### src/rtl/tt_check_pkg.sv
// rtl/tt_check_pkg.sv - shared types and constants for the truth table checker
package tt_check_pkg;

    typedef enum logic [2:0] {
        ST_IDLE,
        ST_ARM,
        ST_SETTLE,
        ST_SAMPLE,
        ST_DONE
    } state_t;

    localparam int N_IN_DEFAULT = 3;
    localparam int SETTLE_W     = 4;

    function automatic int vec_count(input int n_in);
        return 1 << n_in;
    endfunction

    localparam int VEC_COUNT = vec_count(N_IN_DEFAULT);

endpackage

### src/rtl/settle_timer.sv
// rtl/settle_timer.sv - down-counter that pulses expire after a loaded number of cycles
import tt_check_pkg::*;

module settle_timer (
    input  logic                clk,
    input  logic                rst,
    input  logic                load,
    input  logic [SETTLE_W-1:0] count,
    output logic                expire
);

    logic [SETTLE_W-1:0] cnt_q;
    logic [SETTLE_W-1:0] cnt_d;

    // Reload on load, otherwise count down and rest at zero
    always_comb begin
        cnt_d = cnt_q;
        if (load) begin
            cnt_d = count;
        end else if (cnt_q != '0) begin
            cnt_d = cnt_q - 1'b1;
        end
    end

    // Counter register
    always_ff @(posedge clk or posedge rst) begin
        if (rst) begin
            cnt_q <= '0;
        end else begin
            cnt_q <= cnt_d;
        end
    end

    // Last counted cycle; lets the FSM leave SETTLE after exactly count cycles
    assign expire = (cnt_q == SETTLE_W'(1));

endmodule

### config.mk
export PLATFORM = asap7
export DESIGN_NAME = settle_timer
export DESIGN_NICKNAME = d
export VERILOG_FILES = /design/src/rtl/tt_check_pkg.sv /design/src/rtl/settle_timer.sv
export SDC_FILE = /design/constraint.sdc
export NUM_CORES = 1
export LEC_CHECK = 0
export BUFFER_PORTS_ARGS = -buffer_cell BUFx2_ASAP7_75t_R
export CORE_AREA = 1 1 5.1 5.3
export CORNER = TC
export DETAILED_ROUTE_END_ITERATION = 6
export DIE_AREA = 0 0 6.1 6.3
export PLACE_DENSITY_LB_ADDON = 0.2
export SKIP_LAST_GASP = 1
export SYNTH_ARGS = -nofsm -noshare
export SYNTH_HDL_FRONTEND = slang
export SYNTH_SLANG_ARGS = --single-unit
### constraint.sdc
# times in ps, capacitances in fF
create_clock -name clk -period 309 [get_ports clk]
set_input_delay 46.35 -clock clk [delete_from_list [all_inputs] [get_ports clk]]
set_output_delay 46.35 -clock clk [all_outputs]
set_load 1 [all_outputs]
==> flow_metrics.env, run 1 <==
export IMPL_grt_first_pass_wirelength_um=99
export IMPL_detail_route_wl_per_cell_um=0.894
export IMPL_synth_cell_types=14
export IMPL_path_max_fanout=4
export IMPL_synth_area_leaders="DFFASRHQNx1 (46%), OA21x2 (6.2%), AND3x1 (5.3%)"
export IMPL_grt_overflow=0
export IMPL_cts_setup_buffers=0
export IMPL_fp_dieH_um=6.30
export IMPL_crit_path_end_kind="output port"
export IMPL_finalSetupTns_ps=0
export IMPL_rsz0062_at_grt="false"
export IMPL_start_util_pct=20.1
export IMPL_drv_slew=0
export IMPL_clkSinkCount=4
export IMPL_cts_htree_levels=1
export IMPL_die_area_um2=38.4
export IMPL_fin_crit_sh_pct=72.5
export IMPL_grt_pass1_vias=247
export IMPL_hold_viol_final=0
export IMPL_cts_made_buffers=3
export IMPL_setup_viol=0
export IMPL_drc=0
export IMPL_fp_row_count=15
export IMPL_detailedPlace_worstSlack_ps=123
export IMPL_worstPathRequired_ps=263
export IMPL_area_growth_pct=52.7
export IMPL_seq_area_frac_synth_pct=46.0
export IMPL_port_buffers=7
export IMPL_synth_top_area_share_pct=46.0
export IMPL_largest_reg_flops=4
export IMPL_top_regs="cnt_q: 4 flops"
export IMPL_grt_total_usage_pct=2.29
export IMPL_ios=8
export IMPL_timing_hold_ws_ps=16.7
export IMPL_worstSetupPathType="flip-flop to output port"
export IMPL_gp_congestion=0.457
export IMPL_fillers=89
export IMPL_utilization_pct=30.7
export IMPL_synthCells=23
export IMPL_vdd_drop_max_uv=1740
export IMPL_finalPower_mw=0.0431
export IMPL_worst_pin_slew_ps=54.9
export IMPL_drv_cap=0
export IMPL_core_area_um2=16.4
export IMPL_layout_drive_gt1_share_pct=38.9
export IMPL_wl_um=59
export IMPL_worst_slack_ps=85.0
export IMPL_via_per_inst=3.74
export IMPL_clk_path_buf_depth=2
export IMPL_maxSlewHeadroom_pct=82.8
export IMPL_dr_pass1_iters=1
export IMPL_powerDensity_nw_per_um2=8570
export IMPL_seqCellArea_um2=1.52
export IMPL_clock_latency_ps=34
export IMPL_synth_seq_cells=4
export IMPL_postRouteAntennaNets=0
export IMPL_hold_class="input pin to asynchronous set/reset pin"
export IMPL_synth_area_leader_cell="DFFASRHQNx1"
export IMPL_yosys_warnings=1
export IMPL_dieWidth_um=6.10
export IMPL_ctsResizeCount=0
export IMPL_outcome="complete, no violations"
export IMPL_multi_input_area_um2=1.52
export IMPL_postSynthAreaPerCell_um2=0.143
export IMPL_dp_hpwl_um=49.3
export IMPL_cts_tree="built"
export IMPL_regMostFlops="cnt_q"
export IMPL_root_buffer="BUFx2"
export IMPL_max_freq_ghz=4.47
export IMPL_p_leak_nw=2.68
export IMPL_synthesis_area_um2=3.30
export IMPL_via_count=247
export IMPL_critPathLaunchType="flip-flop"
export IMPL_clk_pin_slew_ps=10
export IMPL_first_iter_violations=0
export IMPL_nets=45
export IMPL_fin_crit_ps=224
export IMPL_worstPathArrival_ps=178
export IMPL_grt_max_degree=7
export IMPL_cts_hold_buf=0
export IMPL_fin_skew_ps=1.40
export IMPL_n_antenna_cell=0
routing by layer:
metal | global-route usage (%) | wire (µm) | vias to the layer above
M1 | - | - | 102
M2 | 4.54 | 23 | 126
M3 | 3.25 | 24 | 16
M4 | 2.41 | 7 | 3
M5 | 1.52 | 3 | 0
M6 | 0 | 0 | 0
M7 | 0 | 0 | -
stage by stage:
step,std cells,cell area [µm²]
finish,66,5.03
CTS,66,5.03
global placement,63,4.81
floorplan,26,3.43
detailed placement,63,4.81
global route,66,5.03
final cells by class:
type | count | area share [%]
tie cells | 4 | 3.48
clock buffers | 3 | 4.35
well taps | 30 | 17.4
inverters | 4 | 4.35
flip-flops and latches | 4 | 30.1
multi-input cells | 14 | 30.1
repair buffers | 7 | 10.1
synthesized netlist by cell type:
library cell  number
OAI21x1            1
NAND3x1            1
INVx4              1
AO221x2            1
AOI22x1            1
INVx1              3
NOR2x1             2
AO21x1             2
AND3x1             2
TIEHIx1            1
NAND2x1            1
DFFASRHQNx1        4
AND5x1             1
OA21x2             2
worst max-delay path, cell delays in order (launching register included):
cell and delay, ps:
DFFASRHQNx1 73, NAND3x1 33, NOR2x1 14, BUFx2 23
layout by cell type (no fill, tap or decap):
cell type,count
NOR2x1,2
DFFASRHQNx1,4
AOI22x1,1
INVx4,1
AND5x1,1
NAND2x1,1
TIEHIx1,4
OA21x2,2
INVx1,3
AND3x1,2
NAND3x1,1
AO21x1,2
BUFx2,10
OAI21x1,1
AO221x2,1
where the power goes:
| part | total (mW) | switching [mW] | internal, mW |
|---|---|---|---|
| logic | 0.00919 | 0.00411 | 0.00508 |
| registers | 0.0184 | 0.00328 | 0.0151 |
| clock network | 0.0155 | 0.00578 | 0.00974 |
final timing paths:
check | from | endpoint | slack, ps | depth (start not counted)
max | cnt_q[3] | expire | 85 | 3
min | rst | cnt_q[2] | 17 | 2
max reg2reg | cnt_q[3] | cnt_q[0] | 138 | 3
min reg2reg | cnt_q[3] | cnt_q[3] | 82 | 2
max in group asynchronous | rst | cnt_q[0] | 280 | 2
min in group clk | count[1] | cnt_q[1] | 34 | 3
kinds of logic (layout without fill, tap and decap cells):
kind of cell | Yosys count | in the layout | synth area share [%]
AOI/OAI and AO/OA | 7 | 7 | 24.3
other | 1 | 4 | 1.33
and+or+nand+nor | 7 | 7 | 21.7
buffers and inverters | 4 | 14 | 6.64
DFF | 4 | 4 | 46.0
(Power assumes the default switching activity.)
==> run 2, diff against run 1 <==
- clock period: 309 -> 200 ps (I/O delays scaled with it)
==> run 2 against run 1 <==
Net effect: clock skew down 0.17 ps; largest cell class unchanged; non-clock buffer count grew 4; global-route usage increased by 0.17 points; sequential share of layout area decreased by 2.0 points; critical path type unchanged.
==> flow_metrics.env, run 2 (same netlist as run 1, synthesis figures left out) <==
export IMPL_outcome="complete, no violations"
export IMPL_nets=49
export IMPL_detail_route_wl_per_cell_um=0.886
export IMPL_worst_pin_slew_ps=57.3
export IMPL_worst_slack_ps=4.80
export IMPL_fp_row_count=15
export IMPL_ios=8
export IMPL_r2r_start="cnt_q[1]"
export IMPL_via_count=269
export IMPL_critPathLaunchType="flip-flop"
export IMPL_grt_max_degree=7
export IMPL_worstPathCellList="NAND3x1 -> NOR2x1 -> BUFx3"
export IMPL_regMostFlops="cnt_q"
export IMPL_multi_input_area_um2=1.52
export IMPL_fp_dieH_um=6.30
export IMPL_cpPeakStageDelay_ps=68
export IMPL_area_growth_pct=63.3
export IMPL_layout_drive_gt1_share_pct=45.0
export IMPL_drv_cap=0
export IMPL_max_freq_ghz=5.12
export IMPL_crit_path_end_kind="output port"
export IMPL_powerDensity_nw_per_um2=13100
export IMPL_hold_viol_final=0
export IMPL_grt_overflow=0
export IMPL_rsz0062_at_grt="true"
export IMPL_final_cell_mix="BUFx2 (10), DFFASRHQNx1 (4), TIEHIx1 (4), BUFx3 (4), INVx1 (3)"
export IMPL_drv_slew=0
export IMPL_dp_hpwl_um=50.4
export IMPL_largest_reg_flops=4
export IMPL_grt_pass1_vias=266
export IMPL_maxSlewHeadroom_pct=82.1
export IMPL_first_iter_violations=4
export IMPL_grt_first_pass_wirelength_um=107
export IMPL_path_max_fanout=3
export IMPL_wl_um=62
export IMPL_worstPathRequired_ps=170
export IMPL_dieWidth_um=6.10
export IMPL_seqCellArea_um2=1.52
export IMPL_root_buffer="BUFx2"
export IMPL_drc=0
export IMPL_critPathTopFamily="flip-flops"
export IMPL_top_regs="cnt_q: 4 flops"
export IMPL_clkSinkCount=4
export IMPL_placed_area_um2=4.81
export IMPL_top_layer="M5"
export IMPL_detailedPlace_worstSlack_ps=26.9
export IMPL_fin_area_um2=5.38
export IMPL_utilization_pct=32.8
export IMPL_die_area_um2=38.4
export IMPL_worstHoldEndpoint="cnt_q[1]"
export IMPL_cp_buffers_inverters=1
export IMPL_grt_total_usage_pct=2.46
export IMPL_hold_class="input pin to flip-flop"
export IMPL_port_buffers=7
export IMPL_start_util_pct=20.1
export IMPL_route_m4_wl_um=6
export IMPL_setup_viol=0
export IMPL_cts_tree="built"
export IMPL_mostFrequentLayoutCell="BUFx2"
export IMPL_whs_path_depth=3
export IMPL_cts_htree_levels=1
export IMPL_slowest_stage="DFFASRHQNx1"
export IMPL_worstPathArrival_ps=165
export IMPL_cts_made_buffers=3
export IMPL_worstHoldStart="count[1]"
export IMPL_wl_m2_um=26
export IMPL_fin_skew_ps=1.23
export IMPL_fillers=94
export IMPL_dr_pass1_iters=2
export IMPL_r2r_cells=3
export IMPL_timing_hold_ws_ps=16.4
export IMPL_core_area_um2=16.4
export IMPL_startpoint="cnt_q[3]"
export IMPL_fin_crit_ps=195
export IMPL_finalPower_mw=0.0705
export IMPL_r2r_slack_ps=29
export IMPL_clk_pin_slew_ps=9
export IMPL_postRouteAntennaNets=0
export IMPL_p_leak_nw=3.12
export IMPL_dr_wl_m3_um=25
export IMPL_n_antenna_cell=0
export IMPL_worstSetupPathType="flip-flop to output port"
export IMPL_via_per_inst=3.84
export IMPL_clk_path_buf_depth=2
export IMPL_vdd_drop_max_uv=4240
export IMPL_clock_latency_ps=34
export IMPL_gp_congestion=0.460
export IMPL_fin_crit_sh_pct=97.6
export IMPL_rr_endpoint="cnt_q[2]"
run 2: cell types whose count changed in the layout (fill, tap and decap cells not counted), sizes merged:
cell / before / now
BUF: 10 / 14
run 2: worst max-delay path by stage:
stage | cells after the start | slack (ps) | endpoint
6_report | 3 | 5 | expire
5_1_grt | 3 | -2 | expire
4_1_cts | 3 | -4 | expire
3_5_place_dp | 3 | 27 | expire
3_3_place_gp | 3 | 27 | expire
2_1_floorplan | 3 | 35 | cnt_q[2]
run 2: final cells by class:
class | instances | area share (%)
tie | 4 | 3.25
inverter | 4 | 4.07
tap | 30 | 16.3
sequential | 4 | 28.2
clock buffer | 3 | 4.07
timing repair buffer | 11 | 16.0
multi-input combinational | 14 | 28.2
run 2: tightest hold or removal path: cells and delay by family:
| kind | cells | cell delay, ps |
|---|---|---|
| buffers and inverters | 2 | 23 |
| AO/OA/AOI/OAI | 1 | 9 |
run 2: timing repair:
item                                   CTS  global route
setup buffers                            2             1
cloned                                   0             0
setup endpoints to repair                1             1
endpoints found under the hold margin    2             0
pin swaps                                1             1
resized for setup                        1             0
hold buffers                             1             0
run 2: metal layers:
layer | global-route usage, % | vias to the layer above
M3 | 3.34 | 14
M6 | 0 | 0
M7 | 0 | -
M5 | 1.41 | 0
M2 | 4.94 | 142
M1 | - | 110
M4 | 2.98 | 3
run 2: power by group:
group | leakage [nW] | total (mW) | switching, mW | internal, mW
registers | 0.713 | 0.0270 | 0.00361 | 0.0234
clock network | 0.205 | 0.0239 | 0.00889 | 0.0150
logic | 2.20 | 0.0196 | 0.00869 | 0.0109
run 2: per-stage QoR:
| step | setup TNS (ps) | instances |
|---|---|---|
| 6_report | 0 | 70 |
| 5_1_grt | -2.12 | 70 |
| 4_1_cts | -4.40 | 69 |
| 3_5_place_dp | 0 | 63 |
| 3_3_place_gp | 0 | 63 |
| 2_1_floorplan | 0 | 26 |
